$ cat config.mk
export PLATFORM = ihp-sg13g2
export DESIGN_NAME = aer_event_fifo
export DESIGN_NICKNAME = d
export VERILOG_FILES = /design/src/rtl/aer_event_fifo.sv
export SDC_FILE = /design/constraint.sdc
export NUM_CORES = 1
export LEC_CHECK = 0
export ABC_AREA = 1
export BUFFER_PORTS_ARGS = -buffer_cell sg13g2_buf_2
export CAP_MARGIN = 20
export CORE_MARGIN = 22
export CORE_UTILIZATION = 50
export CTS_CLUSTER_DIAMETER = 200
export DETAILED_ROUTE_END_ITERATION = 8
export PLACE_DENSITY = 0.69
export SYNTH_ARGS = -nofsm -noshare
export SYNTH_HDL_FRONTEND = slang
export SYNTH_SLANG_ARGS = --single-unit
export TNS_END_PERCENT = 50
$ cat constraint.sdc
create_clock -name clk_i -period 3.32 [get_ports clk_i]
set_clock_uncertainty 0.05 [all_clocks]
set_input_delay 0.166 -clock clk_i [delete_from_list [all_inputs] [get_ports clk_i]]
set_output_delay 0.166 -clock clk_i [all_outputs]
set_load 0.02 [all_outputs]
$ cat src/rtl/aer_event_fifo.sv
// aer_event_fifo
//   Captures each pixel address granted by the hierarchical arbiter and stamps
//   it with a free-running timestamp. The stamped events go into a synchronous
//   FIFO and leave through a valid/ready interface as address-event words.
//   A marker word is inserted whenever the timestamp is about to wrap. The
//   arbiter is told to hold its grant through stall_o.
//
// Ports
//   clk_i        : clock, everything on the rising edge
//   reset_i      : synchronous reset, active low
//   active_i     : arbiter has a grant this cycle
//   x_add_i      : column address of the granted pixel
//   y_add_i      : row address of the granted pixel
//   stall_o      : event not accepted this cycle; upstream holds the grant
//   evt_valid_o  : FIFO head is valid
//   evt_data_o   : {marker, ts, y, x} of the FIFO head (zero when empty)
//   evt_ready_i  : consumer takes the head when evt_valid_o is also high
//   level_o      : FIFO occupancy
//   overflow_o   : sticky, a wrap marker was lost
module aer_event_fifo #(
    parameter int ADDR_W = 4,
    parameter int TS_W   = 16,
    parameter int DEPTH  = 8
) (
    input  logic                       clk_i,
    input  logic                       reset_i,
    input  logic                       active_i,
    input  logic [ADDR_W-1:0]          x_add_i,
    input  logic [ADDR_W-1:0]          y_add_i,
    output logic                       stall_o,
    output logic                       evt_valid_o,
    output logic [TS_W+2*ADDR_W:0]     evt_data_o,
    input  logic                       evt_ready_i,
    output logic [$clog2(DEPTH):0]     level_o,
    output logic                       overflow_o
);

    localparam int AW = $clog2(DEPTH);
    localparam int PW = AW + 1;
    localparam int EW = 1 + TS_W + 2 * ADDR_W;

    localparam logic [EW-1:0] MARKER_WORD = {1'b1, {TS_W{1'b1}}, {(2*ADDR_W){1'b0}}};

    logic [TS_W-1:0] ts_q;
    logic [PW-1:0]   wr_ptr;
    logic [PW-1:0]   rd_ptr;
    logic            marker_pend;
    logic            overflow_q;
    logic [EW-1:0]   mem [DEPTH];

    logic            wrap_now;
    logic            full;
    logic            empty;
    logic            marker_req;
    logic            wr_en;
    logic            rd_en;
    logic [EW-1:0]   wr_word;

    // full/empty depend only on the pointer flops, so stall_o never sees a
    // same-cycle pop and a full FIFO always refuses the write in that cycle.
    assign full  = (wr_ptr[AW] != rd_ptr[AW]) && (wr_ptr[AW-1:0] == rd_ptr[AW-1:0]);
    assign empty = (wr_ptr == rd_ptr);

    assign wrap_now   = (ts_q == {TS_W{1'b1}});
    // A fresh wrap request merges with one that is already pending.
    assign marker_req = marker_pend | wrap_now;

    assign stall_o = full | marker_pend | wrap_now;

    // Markers own the write port whenever one is requested; stall_o is then
    // high, so a pixel can never compete with a marker for the same slot.
    assign wr_en   = marker_req ? ~full : (active_i & ~stall_o);
    assign wr_word = marker_req ? MARKER_WORD : {1'b0, ts_q, y_add_i, x_add_i};
    assign rd_en   = ~empty & evt_ready_i;

    always_ff @(posedge clk_i) begin
        if (!reset_i) begin
            ts_q        <= '0;
            wr_ptr      <= '0;
            rd_ptr      <= '0;
            marker_pend <= 1'b0;
            overflow_q  <= 1'b0;
        end else begin
            ts_q        <= ts_q + 1'b1;
            marker_pend <= marker_req & full;
            if (wrap_now && marker_pend) begin
                overflow_q <= 1'b1;
            end
            if (wr_en) begin
                wr_ptr <= wr_ptr + 1'b1;
            end
            if (rd_en) begin
                rd_ptr <= rd_ptr + 1'b1;
            end
        end
    end

    // Storage is not reset; the pointers alone decide what is valid.
    always_ff @(posedge clk_i) begin
        if (wr_en) begin
            mem[wr_ptr[AW-1:0]] <= wr_word;
        end
    end

    assign evt_valid_o = ~empty;
    assign evt_data_o  = empty ? '0 : mem[rd_ptr[AW-1:0]];
    assign level_o     = wr_ptr - rd_ptr;
    assign overflow_o  = overflow_q;

endmodule

# == Word-level counts from Yosys, hierarchy flattened ==
# Memory sizes are Yosys's and may differ from the RTL's. A register that Yosys moved wholly into a read port is not among the register bits.
# Cells that the tools add are included.
# W data, S select, Z words.
# word_totals
word_cells,32
ramBits,200
inputBits,12
memories,1
reg_bits,26
out_inout_bits,32
# mem_list
name,depth,width,rd,rd_clocked_by_memory_dff,write_ports,line,text
mem,8,25,1,1,1,49,logic [EW-1:0] mem [DEPTH];
# op_classes
n_eq_ne,4
n_mux,7
add_sub_neg,4
bitwise,9
reduce_logical,2
# op_table
op,n
$mux W25,2
$add A16 B1 Y16 const B,1
$eq A16 B16 Y1 const B,1
$add A4 B1 Y4 const B,2
$mux W3,2
$eq A4 B4 Y1,1
$sub A4 B4 Y4,1
$and A1 B1 Y1,3
$eq A3 B3 Y1,1
$mux W1,3
$not A1 Y1,3
$or A1 B1 Y1,3
$logic_and A1 B1 Y1,2
$ne A1 B1 Y1,1

# == Logic depth before layout (Yosys ltp) ==
# Gate-level depths: netlist (run 1).
# depth
ltp_word,9
ltp_mapped,15
ltp_nobuf,13

# == Worst setup path before layout (run 1) ==
# OpenSTA, ideal clock, no wires.
# synth_path
path_kind,register to register
from,register ts_q[0]
to,memory mem[6][15] in the netlist's numbering
arrival_time_ps,1657
stages_incl_launch_ff,16
setup_slack_ps,1493
setup_ps,119
n_path_buf,2
t_required_ps,3151
period_less_slack_ps,1827
cell_sequence,dfrbpq_1 > nand2_2 > nor3_2 > nand4_1 > nor3_2 > nand4_1 > nor3_2 > nand3_1 > nand3_1 > nand2_2 > nor2b_2 > nand3_1 > buf_4 > buf_8 > nand2_1 > nand2_1
# synth_between
elab_chain_len,7
word_cells_on_any_way,9
cone_classes,eq/ne (1); mux (4); bitwise (4)
# synth_lines
element,line,text
"start, declared",44,logic [TS_W-1:0] ts_q;
"start signal, assigned",84,ts_q <= ts_q + 1'b1;
$eq A16 B16 Y1 *,64,assign wrap_now = (ts_q == {TS_W{1'b1}});
$or A1 B1 Y1,68,assign stall_o = full | marker_pend | wrap_now;
$not A1 Y1,72,assign wr_en = marker_req ? ~full : (active_i & ~stall_o);
$and A1 B1 Y1,72,
$mux W1,72,
$mux W1,100,if (wr_en) begin
$mux W1 (implied by the code),101,mem[wr_ptr[AW-1:0]] <= wr_word;
"end, declared",49,
# Mark *: on every way between the ends. The rest lies on a longest branch, timed or not.

# == Worst setup path after layout (run 1) ==
# layout_path
from,register ts_q[0]
to,memory mem[1][18] in the netlist's numbering
# Same word-level chain as after synthesis.

==> results of run 1 <==
==> power by group <==
group / switching, mW / internal, mW / total (mW)
Combinational: 0.277 / 0.135 / 0.412
Sequential: 0.0480 / 3.93 / 3.97
Clock: 0.829 / 1.62 / 2.45
Total: 1.15 / 5.68 / 6.83
==> worst min-delay path: cells and delay by family <==
kind,cells,cell delay (ps)
buffers and inverters,1,60
AND/OR/NAND/NOR,1,50
AO/OA/AOI/OAI,1,100
==> metal layers <==
metal	global-route usage (%)	part of all wire [%]	vias to the layer above	routed length, um
Metal1	-	-	4904	-
Metal3	13.8	46	156	17700
Metal2	19.7	51	4033	19500
Metal5	0	0	-	0
Metal4	0.0858	2.5	0	935
==> kinds of logic after synthesis <==
kind of cell / after synthesis / share of synthesized area [%]
buffers and inverters: 205 / 8.21
AND/OR/NAND/NOR: 470 / 18.0
multiplexers: 25 / 2.22
XOR/XNOR: 5 / 0.356
flip-flops: 229 / 55.0
AO/OA/AOI/OAI: 358 / 16.1
other: 1 / 0.0356
==> synth_stat cells, types with 2 or more instances <==
| master | number | share of area [%] |
|---|---|---|
| sg13g2_buf_1 | 47 | 1.7 |
| sg13g2_a21oi_1 | 80 | 3.6 |
| sg13g2_nand2_1 | 279 | 9.9 |
| sg13g2_nor3_1 | 26 | 1.2 |
| sg13g2_nor3_2 | 3 | 0.24 |
| sg13g2_nand2b_1 | 32 | 1.4 |
| sg13g2_nor2_1 | 67 | 2.4 |
| sg13g2_a22oi_1 | 25 | 1.3 |
| sg13g2_buf_4 | 42 | 3.0 |
| sg13g2_mux2_1 | 25 | 2.2 |
| sg13g2_buf_8 | 4 | 0.46 |
| sg13g2_inv_1 | 106 | 2.8 |
| sg13g2_nand3_1 | 55 | 2.4 |
| sg13g2_dfrbpq_1 | 229 | 55 |
| sg13g2_o21ai_1 | 253 | 11 |
| sg13g2_nand4_1 | 2 | 0.11 |
| sg13g2_xnor2_1 | 4 | 0.28 |
| sg13g2_buf_2 | 5 | 0.22 |
| sg13g2_nand2_2 | 2 | 0.11 |
==> flip-flops by register name, summed over array words and instances (netlist names), named ones only <==
register     count
overflow_o       1
mem            200
rd_ptr           4
marker_pend      1
ts_q            16
wr_ptr           4
==> final timing paths <==
check	startpoint	endpoint	slack [ps]	cells past startpoint
min reg2reg	mem[5][4]	mem[5][4]	230	2
min	evt_ready_i	register	60	3
max reg2reg	ts_q[0]	mem[1][18]	700	14
max	ts_q[0]	mem[1][18]	700	14
==> stage by stage <==
| step | cells | utilization, % | setup WS [ps] |
|---|---|---|---|
| finish | 1636 | 59.4 | 698 |
| floorplan | 1521 | - | 1490 |
| global placement | 1593 | 55.2 | 828 |
| detailed placement | 1593 | 55.2 | 737 |
| global route | 1636 | 59.4 | 416 |
| CTS | 1636 | 59.4 | 722 |
==> area by class of cell <==
| type | instances | share of cell area, % |
|---|---|---|
| clock buffers | 42 | 7.03 |
| tie cells | 229 | 6.93 |
| repair buffers | 171 | 5.62 |
| multi-input cells | 858 | 31.2 |
| inverters | 107 | 2.43 |
| flip-flops and latches | 229 | 46.8 |
==> flow_results.org, run 1 <==
** Outcome
- Status :: finished, final reports clean

** Critical path
- Worst path top cell family by delay :: simple AND/OR/NAND/NOR gates
- STA classifies the critical path startpoint as a register.
- Worst Path Max Fanout :: 8
- The largest individual stage delay along the critical path comes from the cell sg13g2_buf_1.
- The critical path contains buffers and inverters numbering 2 combined.
- CP peak stage delay :: 280 ps
- STA classifies the critical path endpoint as a register.
- Type of the setup path with the least slack :: reg2reg
- Most frequent cell on the critical path :: sg13g2_nor3_2
- Data arrival at the endpoint of the critical path :: 2720 ps
- Cells along the critical path :: nand2_2 -> nor3_2 -> nand4_1 -> nor3_2 -> nand4_1 -> nor3_2 -> nand3_1 -> nand3_1 -> nand2_2 -> nor2_2 -> nand2_1 -> buf_1 -> buf_1 -> o21ai_1
- For the worst setup path, the data required time is 3420 ps.

** Layout
- Commonest non-fill, non-tap cell in the layout :: sg13g2_nand2_1
- Number of diodes added for antenna fixing :: 0
- Commonest cells after routing, fill and taps aside :: sg13g2_nand2_1 (279), sg13g2_o21ai_1 (253), sg13g2_dfrbpq_1 (229), sg13g2_tiehi (229), sg13g2_buf_1 (122)
- The filler cells instantiated in the layout total 2,190.
- Share of cells above drive strength 1 :: 5.99%
- Register area :: 0.0112 mm^2
- Multi-input combinational cell area :: 0.00749 mm^2
- For this run, the post-layout net count is 1,646.
- Area grow syn2layout :: 17.7%
- Once layout is done, the placed cells without fillers occupy 0.0240 mm^2.

** Routing
- Vias :: 9,093
- Via density per instance :: 5.56
- Drt first-iter violations :: 409
- Wires add up to 38.1 mm.
- DRC violation count after routing :: 0
- Wire length per cell after detailed routing :: 23.3 um
- Once detail routing completed, the nets flagged for antenna violations numbered 0.
- The pre-antenna-repair detailed-routing pass consisted of 4 iterations.

** Die
- During tapcell insertion the tool placed 0 well taps.
- In this run the core area contains 53 standard-cell rows.
- The die covers 0.0605 mm^2.
- Die width :: 246 um
- For this configuration, the core starts out at a cell density of 50.5%.
- During I/O placement, the number of pins put on the boundary was 44.
- Core area :: 0.0404 mm^2
- From bottom edge to top edge, the die measures 246 um.

** Job
- Max-capacitance violation count :: 0

** Placement
- At the end of routability-driven placement, the weighted congestion stood at 0.484.
- In this run the cell area measured after placement is 0.0223 mm^2.
- After legalization and detailed placement, the total HPWL measured 28.7 mm.
- Port buffering added 43 buffers.

** Timing
- Counting I/O delays and the setup requirement, the final critical path takes 2620 ps.
- The max-fanout violation count is 0.
- Hold violation count in the final report :: 0
- Setup violations remaining at the end of the flow were counted as 0.
- Maximum clock frequency :: 0.381 GHz
- Worst slew slack as a fraction of its limit :: 80.6%
- Setup repair after global routing left no endpoint under its margin.
- Pins Over Slew Limit :: 0
- Final hold analysis gives a worst-case slack of 64.8 ps.
- In the final timing run, aggregate negative setup slack is 0 ps.
- For the pin with the worst max-slew slack, the measured transition is 486 ps.
- Final clock period utilization by the worst path :: 79.0%

** Yosys
- Number of different library cells in the post-synthesis netlist :: 26
- Post-synthesis sequential element count :: 229
- Cell Area, Synth :: 0.0204 mm^2
- Mean post-synth cell area :: 15.8 um^2
- For this run, the number of Yosys warnings is 1.
- In the synthesized netlist the dominant register cell turns out to be sg13g2_dfrbpq_1.
- Sequential elements use 55.0% of the synthesized area.
- Post-synthesis instance total :: 1,293

** Power and ir drop
- Peak VDD IR :: 0.00694 V
- Overall Power :: 6.83 mW
- In this run the static leakage power is 1140 nW.
- Power spread over the standard cell area amounts to 285 mW/mm^2.

** Clock tree
- Insertion delay to the later sink of the worst-skew pair :: 290 ps
- CTS Root Cell :: sg13g2_buf_8
- The H-tree was split into 3 levels.
- Buffers inserted to repair hold after CTS numbered 1.
- In this run, CTS created clock tree buffers numbering 38.
- Clock tree from TritonCTS :: done
- The clock passes through at most 3 buffers.
- Once the clock tree was built, the setup fixing pass inserted 0 buffers.
- In this run, post-CTS repair resized a total of 0 instances.
- After clock tree synthesis, the clock-pin slew on the worst setup and hold paths is 30 ps.
- CTS sink count :: 229

** Global routing
- Entering global routing, the biggest net connects 9 pins.
- Via count of the first global-routing pass :: 9,224
- The first global-routing pass estimated 60.0 mm of wire.
- Initial antenna violation count :: 0
- Overall global routing resource usage :: 8.24%
- After global routing the overflow that remains totals 0.

** Worst hold path
- Worst min-delay path category :: in2reg
Power figures use the tool's default switching activity.
==> run 2, diff against run 1 <==
--- a/config.mk
+++ b/config.mk
@@ -12,7 +12,7 @@
 export CORE_UTILIZATION = 50
 export CTS_CLUSTER_DIAMETER = 200
 export DETAILED_ROUTE_END_ITERATION = 8
-export PLACE_DENSITY = 0.69
+export PLACE_DENSITY = 0.72
 export SYNTH_ARGS = -nofsm -noshare
 export SYNTH_HDL_FRONTEND = slang
 export SYNTH_SLANG_ARGS = --single-unit
==> constraint.sdc (replaced) <==
create_clock -name clk_i -period 2.11 [get_ports clk_i]
set_clock_uncertainty 0.05 [all_clocks]
set_input_delay 0.1055 -clock clk_i [delete_from_list [all_inputs] [get_ports clk_i]]
set_output_delay 0.1055 -clock clk_i [all_outputs]
set_load 0.02 [all_outputs]
==> run 2 against run 1 <==
Effect of this change:
- count of clock-buffer cells in the layout is the same
- die area is the same
- total power grew 58%
- maximum frequency grew 30%
- clock power grew 57%
- critical path type unchanged
- largest power group unchanged
- sequential cell count is the same
- via count grew 3.7%
- first-iteration DRC count grew 0.98%
- combinational power grew 69%
==> flow_results.org, run 2 (synthesis results as in run 1) <==
** Clock tree
- The number of CTS-inserted buffers came to 38 (unchanged).
- Clock tree synthesis selected as its root buffer the cell sg13g2_buf_8.
- Clock tree from TritonCTS :: done
- CTS Buffer Depth :: 3 (unchanged)
- The total number of H-tree levels is 3 (unchanged).
- Clock transition at the register clock pins on the worst setup and hold paths after CTS :: 30 ps (about the same)
- The total number of clock tree sinks is 229 (unchanged).
- The clock network latency to the later pin of the worst-skew pair came to 290 ps (about the same).

** Die
- Initial Utilization :: 50.5% (unchanged)
- The number of primary I/O pins came to 44 (unchanged).
- Number of well-tap cells placed :: 0 (unchanged)
- The width of the die was 246 um (unchanged).
- The vertical die dimension was 246 um (unchanged).
- Rows :: 53 (unchanged)
- Die ar. :: 0.0605 mm^2 (unchanged)
- Core area :: 0.0404 mm^2 (unchanged)

** Routing
- Wire length per cell after detailed routing :: 23.2 um (-0.23%)
- Drt first-iter violations :: 413 (+0.98%)
- The number of vias per cell is 5.59 (+0.52%).
- The total iterations of the first detailed-routing run was 5 (+1).
- DRC violation count after routing :: 0 (unchanged)
- The vias after detailed routing is 9,431 (+3.7%).
- Post-DRT Antenna Nets :: 0 (unchanged)
- Final wirelength :: 39.2 mm (+2.9%)

** Global routing
- The initial antenna violation count came to 0 (unchanged).
- The pin count of the biggest net entering global routing came to 9 (unchanged).
- The number of global-route vias before repair was 9,450 (+2.5%).
- Overall global routing resource usage :: 8.33% (+0.083 points)
- The overall overflow remaining after global route is 0 (unchanged).
- Global-route wire length before repair :: 60.6 mm (+0.92%)

** Placement
- Port bufs :: 43 (unchanged)
- Total placed instance area :: 0.0226 mm^2 (+1.3%)
- Placed wire-length estimate :: 29.0 mm (+1.1%)
- Final RePlAce weighted congestion :: 0.487 (+0.58%)

** Layout
- Share of cells above drive strength 1 :: 11.1% (+5.1 points)
- The flip-flop count of the largest register, all copies and words added was 200 (unchanged).
- The final core area utilization was 62.2% (+2.8 points).
- The fill cell instance count of the final layout was 2,087 (-4.7%).
- The final instance area came to 0.0251 mm^2 (+4.7%).
- Multi-input combinational cell area :: 0.00757 mm^2 (+1.0%)
- The area of all sequential standard cells came to 0.0112 mm^2 (about the same).
- Area grow syn2layout :: 23.2%
- The top cell types in the final layout, fill and taps aside, are sg13g2_nand2_1 (260), sg13g2_o21ai_1 (253), sg13g2_tiehi (229).
- Number of diodes added for antenna fixing :: 0 (unchanged)
- The number of nets in the finished design came to 1,698 (+3.2%).
- Commonest non-fill, non-tap cell in the layout :: sg13g2_nand2_1

** Job
- Max-capacitance violation count :: 0 (unchanged)

** Power and ir drop
- The sequential share of power is 57.9% (-0.3 points).
- The total power draw was 10.8 mW (+58%).
- The cell-internal power is 8.97 mW (+58%).
- The leakage dissipation came to 1100 nW (-3.7%).
- Fraction of power consumed by the clock network :: 35.6% (-0.2 points)
- Combinational share of power :: 6.4% (+0.4 points)
- The power spent charging and discharging nets was 1.82 mW (+58%).
- Peak VDD IR :: 0.0130 V (+88%)
- PD cells :: 429 mW/mm^2 (+51%)
- The switching power share of the total came to 16.9% (-0.027 points).

** Worst hold path
- The number of instances on the worst hold path was 3 (unchanged).
- Worst min-delay path category :: in2reg

** Timing
- The number of hold-slack violations in the final timing report came to 0 (unchanged).
- The transition at the pin with the smallest max-transition slack came to 406 ps (-80.1 ps).
- Pins Over Slew Limit :: 0 (unchanged)
- Maximum clock frequency :: 0.495 GHz (+30%)
- Summed negative setup slack over all endpoints :: 0 ps (unchanged)
- Post-route minimum period :: 2020 ps (-602 ps)
- Unrepaired setup endpoints after global routing :: yes
- The max-fanout violation count is 0 (unchanged).
- The worst slack on hold paths was 27.6 ps (-37.2 ps).
- The final worst-path cycle share came to 95.7% (+17 points).
- The final setup violation count came to 0 (unchanged).
- Worst slew slack as a fraction of its limit :: 83.8% (+3.2 points)

** Critical path
- Sort of element at the end of the critical path :: register
- Counting stages on the worst path, the most repeated cell is sg13g2_nand3_1.
- Crit path max-delay cell type :: sg13g2_dfrbpq_2
- Worst path top cell family by delay :: simple AND/OR/NAND/NOR gates
- Register-to-register path setup slack :: 90 ps (-610 ps)
- R2R depth :: 16 (+2)
- Traced cell by cell, the critical path runs through nand2_2 -> nor3_2 -> nand4_1 -> nor3_2 -> nand4_1 -> nor3_2 -> nand3_1 -> nand3_1 -> buf_1 -> nand3_1 -> nor2_2 -> buf_8 -> buf_8 -> buf_8 -> nand3_1 -> nand2_2.
- WP depth :: 16 (+2)
- Type of the setup path with the least slack :: reg2reg
- Type of origin of the critical path :: register
- Data arrival at the endpoint of the critical path :: 2140 ps (-580 ps)
- The maximum fanout along the worst path was 8 (unchanged).
- Startpoint of the most critical setup path :: ts_q[0]
- The peak per-stage delay on the critical path was 200 ps (-80 ps).
- Buffering stage count on the worst path with inverters included :: 4 (+2)
- Reg2reg start :: ts_q[0]
- Reg-to-Reg End :: mem[2][20]
- End of the critical path :: mem[2][20]
- The required time at the endpoint of the critical path is 2230 ps (-1190 ps).

** Outcome
- The run finished with clean final reports.
run 2: layer usage:
layer	routed length [um]	track usage, %	vias up	part of all wire [%]
Metal1	-	-	4997	-
Metal2	21000	20.6	4217	53
Metal3	17200	13.4	212	44
Metal4	1030	0.00715	5	2.6
Metal5	59	0	-	0.15
run 2: worst min path at each step:
stage | from | endpoint | slack (ps)
2_1_floorplan | reset_i | rd_ptr[3] | 140
5_1_grt | y_add_i[3] | mem[1][7] | 20
6_report | y_add_i[3] | mem[1][7] | 30
3_5_place_dp | mem[2][8] | mem[2][8] | 230
3_3_place_gp | mem[5][4] | mem[5][4] | 220
4_1_cts | y_add_i[1] | mem[1][5] | 40
run 2: layout make-up:
class / count / share of cell area, %
Inverter: 107 / 2.37
Multi-Input combinational cell: 858 / 30.1
Timing Repair Buffer: 223 / 9.53
Clock buffer: 42 / 6.71
Sequential cell: 229 / 44.7
Tie cell: 229 / 6.61
run 2: power by group through the flow:
stage / Sequential, mW / Clock, mW / Combinational, mW
4_1_cts: 6.25 / 3.87 / 0.658
5_1_grt: 6.27 / 4.02 / 0.785
6_report: 6.25 / 3.84 / 0.695
3_3_place_gp: 6.29 / 0 / 0.639
3_5_place_dp: 6.30 / 0 / 0.651
2_1_floorplan: 6.27 / 0 / 0.458
run 2: timing repair:
item,in CTS,in global routing
pin swaps,0,4
setup endpoints to repair,3,205
setup buffers,1,21
hold buffers,2,0
resized for setup,0,122
endpoints found under the hold margin,4,0
run 2: worst register-to-register path, stage delays in order, from the launching register on:
cell and delay [ps]:
sg13g2_dfrbpq_2 200, sg13g2_nand2_2 60, sg13g2_nor3_2 100, sg13g2_nand4_1 170, sg13g2_nor3_2 110, sg13g2_nand4_1 160
sg13g2_nor3_2 110, sg13g2_nand3_1 120, sg13g2_nand3_1 90, sg13g2_buf_1 90, sg13g2_nand3_1 110, sg13g2_nor2_2 100
sg13g2_buf_8 110, sg13g2_buf_8 80, sg13g2_buf_8 70, sg13g2_nand3_1 100, sg13g2_nand2_2 60
run 2: per-stage QoR:
step,std cells,worst slack (ps)
3_5_place_dp,1622,8.98
3_3_place_gp,1622,88.7
4_1_cts,1667,16.4
5_1_grt,1688,-83.0
2_1_floorplan,1521,283
6_report,1688,89.8
==> run 3, diff against run 2 <==
==> constraint.sdc (replaced) <==
create_clock -name clk_i -period 2.11 [get_ports clk_i]
set_clock_uncertainty 0.05 [all_clocks]
set_input_delay 0.422 -clock clk_i [delete_from_list [all_inputs] [get_ports clk_i]]
set_output_delay 0.422 -clock clk_i [all_outputs]
set_load 0.02 [all_outputs]
==> run 3 against run 2 <==
Effect of this change:
- the flow now finishes with violations (negative setup slack)
- maximum frequency is 4.8% lower
- via count shrank 0.16%
- setup slack got worse by 100 ps
- hold slack better by 190 ps
- critical path depth unchanged
- final cell count is 0.53% higher
- largest cell class unchanged
- design area rose by 1.7%
- sequential share of layout area fell by 0.74 points
- highest routed layer is now Metal4
==> flow_results.org, run 3 (synthesis results as in run 1) <==
** Clock tree
- The clock transition at the registers of the reported paths came to 30 ps (about the same).
- The total of hold buffers inserted after clock tree synthesis came to 0 (-2).
- Clock tree from TritonCTS :: done
- Htree depth :: 3 (unchanged)
- Clock buffers created by TritonCTS :: 38 (unchanged)
- CTS Buffer Depth :: 3 (unchanged)
- CTS sink count :: 229 (unchanged)
- The clock network latency to the later pin of the worst-skew pair was 290 ps (about the same).
- In this run the clock root is driven by a sg13g2_buf_8.

** Global routing
- The global-route wire length before repair was 61.1 mm (+0.88%).
- The pin count of the biggest net entering global routing came to 9 (unchanged).
- The overall overflow remaining after global route is 0 (unchanged).
- Overall global routing resource usage :: 8.37% (+0.039 points)
- Initial antenna violation count :: 0 (unchanged)
- Via count of the first global-routing pass :: 9,611 (+1.7%)

** Routing
- DRC violation count after routing :: 0 (unchanged)
- Routed wl Metal4 :: 1.18 mm (+15%)
- Metal3 Wirelength :: 17.1 mm (-0.76%)
- The wire length the detailed router placed on Metal2 is 20.9 mm (about the same).
- Wire length per cell after detailed routing :: 23.1 um (-0.65%)
- The highest layer touched by signal routing is Metal4.
- Via density per instance :: 5.55 (-0.69%)
- Post-DRT Antenna Nets :: 0 (unchanged)
- The vias after detailed routing came to 9,416 (-0.16%).
- The total length of routed wires is 39.2 mm (-0.12%).
- Number of search-and-repair iterations in the first detailed-routing pass :: 4 (-1)
- Drt first-iter violations :: 459 (+11%)

** Critical path
- Worst Path Max Fanout :: 8 (unchanged)
- CP peak stage delay :: 190 ps (about the same)
- The logic depth of the worst path, buffers included was 16 (unchanged).
- Data arrival at the endpoint of the critical path :: 2240 ps (+100 ps)
- Type of origin of the critical path :: register
- Buffering stage count on the worst path with inverters included :: 3 (-1)
- The count of cells along the worst register-to-register path is 16 (unchanged).
- The worst setup path is of the reg2reg kind.
- The slowest stage of the critical path belongs to the cell sg13g2_dfrbpq_2.
- Sort of element at the end of the critical path :: register
- The required time at the endpoint of the critical path is 2230 ps (about the same).
- The critical path goes through nand2_2 -> nor3_2 -> nand4_1 -> nor3_2 -> nand4_1 -> nor3_2 -> nand3_1 -> nand3_1 -> nand2_2 -> nor2b_2 -> buf_1 -> nand3_1 -> buf_8 -> buf_8 -> nand2_1 -> nand2_1.
- The kind of cell with the highest combined delay along the critical path is simple AND/OR/NAND/NOR gates.

** Power and ir drop
- The power per unit of standard cell area came to 423 mW/mm^2 (-1.5%).
- Peak VDD IR :: 0.0117 V (-10%)
- Switching power as a share of total power :: 16.8% (-0.082 points)
- Sequential group share of total power :: 57.9% (about the same)
- NetSw :: 1.81 mW (-0.29%)
- The total power draw came to 10.8 mW (+0.20%).
- Fraction of power consumed by the clock network :: 35.3% (-0.3 points)
- The share of total power in combinational logic is 6.8% (+0.4 points).
- The cell-internal power came to 9.00 mW (+0.30%).
- P_leak :: 1090 nW (-0.48%)

** Layout
- Compared with the post-synthesis result, the final layout area differs by 25.4%.
- The number of antenna cells inserted was 0 (unchanged).
- Max FFs per register :: 200 (unchanged)
- In the layout the commonest cells are sg13g2_o21ai_1 (253), sg13g2_tiehi (229), sg13g2_dfrbpq_1 (224).
- Final non-filler cell area :: 0.0256 mm^2 (+1.7%)
- The fill cell instance count of the final layout is 2,007 (-3.8%).
- Nets@finish :: 1,707 (+0.53%)
- Share of cells above drive strength 1 :: 15.7% (+4.5 points)
- Commonest non-fill, non-tap cell in the layout :: sg13g2_o21ai_1

** Die
- The effective utilization at floorplan was 50.5% (unchanged).
- Count of boundary I/O pins :: 44 (unchanged)
- The vertical die dimension is 246 um (unchanged).
- The core area was 0.0404 mm^2 (unchanged).
- Number of well-tap cells placed :: 0 (unchanged)
- The width of the die was 246 um (unchanged).
- Die ar. :: 0.0605 mm^2 (unchanged)
- The number of placement rows is 53 (unchanged).

** Job
- The number of maximum-capacitance constraint violations came to 0 (unchanged).

** Timing
- Worst slew slack as a fraction of its limit :: 83.0% (-0.85 points)
- Pins Over Slew Limit :: 0 (unchanged)
- The final setup violation count is 6 (+6).
- The transition at the pin with the smallest max-transition slack came to 427 ps (+21.2 ps).
- The final worst-path cycle share was 101% (+4.8 points).
- The maximum operating frequency came to 0.471 GHz (-4.8%).
- Setup repair after global routing could not meet its margin everywhere.
- Number of max-fanout violations in the final report :: 0 (unchanged)
- The number of hold-slack violations in the final timing report was 0 (unchanged).
- Worst setup margin :: -11.9 ps (-102 ps)
- Post-route minimum period :: 2120 ps (+102 ps)

** Placement
- The pre-CTS worst setup slack came to 5.98 ps (-3.00 ps).
- The final estimated routing congestion in global placement came to 0.490 (+0.64%).
- Total placed instance area :: 0.0226 mm^2 (+0.25%)
- Port bufs :: 43 (unchanged)
- Placed wire-length estimate :: 28.9 mm (-0.20%)

** Worst hold path
- Worst hold stages :: 1 (-2)
- The min-delay analysis places its worst path in the category reg2reg.

** Outcome
- The checks that failed: negative setup slack.
- Status :: complete, but fails checks
-- run 3: changes by cell type in the layout (fill, tap and decap cells not counted), moves of 6 or more --
cell	before	now
sg13g2_nand2_1	260	223
sg13g2_nand2_2	21	58
sg13g2_inv_1	100	94
sg13g2_a21oi_1	80	74
sg13g2_inv_2	7	13
sg13g2_a21oi_2	0	6
sg13g2_buf_1	112	102
sg13g2_buf_4	15	25
sg13g2_buf_8	28	39
-- run 3: power groups by stage --
stage / clock (mW) / sequential, mW / combinational, mW
floorplan: 0 / 6.27 / 0.458
finish: 3.82 / 6.26 / 0.733
CTS: 3.85 / 6.25 / 0.661
global route: 3.99 / 6.27 / 0.821
detailed placement: 0 / 6.30 / 0.650
global placement: 0 / 6.29 / 0.638
-- run 3: worst reg2reg max path, stage delays in order, from the launching register on --
cell and delay (ps):
sg13g2_dfrbpq_2 190, sg13g2_nand2_2 70, sg13g2_nor3_2 100, sg13g2_nand4_1 170, sg13g2_nor3_2 140, sg13g2_nand4_1 150
sg13g2_nor3_2 120, sg13g2_nand3_1 150, sg13g2_nand3_1 90, sg13g2_nand2_2 100, sg13g2_nor2b_2 150, sg13g2_buf_1 110
sg13g2_nand3_1 110, sg13g2_buf_8 120, sg13g2_buf_8 90, sg13g2_nand2_1 40, sg13g2_nand2_1 60
-- run 3: timing repair --
item / in CTS / in global routing
hold endpoints to repair: 0 / 0
endpoints found under the setup margin: 28 / 221
pin swaps: 3 / 14
setup buffers: 3 / 24
resized for setup: 11 / 208
-- run 3: area by class of cell --
type	instances	area [um^2]	share of cell area (%)
Clock buffer	42	1690	6.60
Inverter	107	606	2.37
Multi-Input combinational cell	858	7760	30.4
Sequential cell	229	11200	43.9
Tie cell	229	1660	6.50
Timing Repair Buffer	232	2620	10.3
-- run 3: path summary, 6_finish.rpt --
kind,slack [ps],to,from
max reg2reg,-10,mem[6][1],ts_q[0]
min,220,ts_q[0],ts_q[0]
min reg2reg,220,ts_q[0],ts_q[0]
max,-10,mem[6][1],ts_q[0]
-- run 3: routing by layer --
layer / global-route usage, % / vias up
Metal1: - / 5018
Metal2: 20.5 / 4210
Metal3: 13.6 / 188
Metal5: 0 / -
Metal4: 0.0572 / 0
-- run 3: per-stage QoR --
stage,setup TNS (ps),std cells,utilization (%),hold WS (ps)
final,-28.1,1697,63.3,215
after global routing,-19420,1697,63.3,222
after CTS,-73.7,1673,60.4,227
after detailed placement,0,1628,56.1,230
after global placement,0,1628,56.1,225
after floorplan,0,1521,-,215
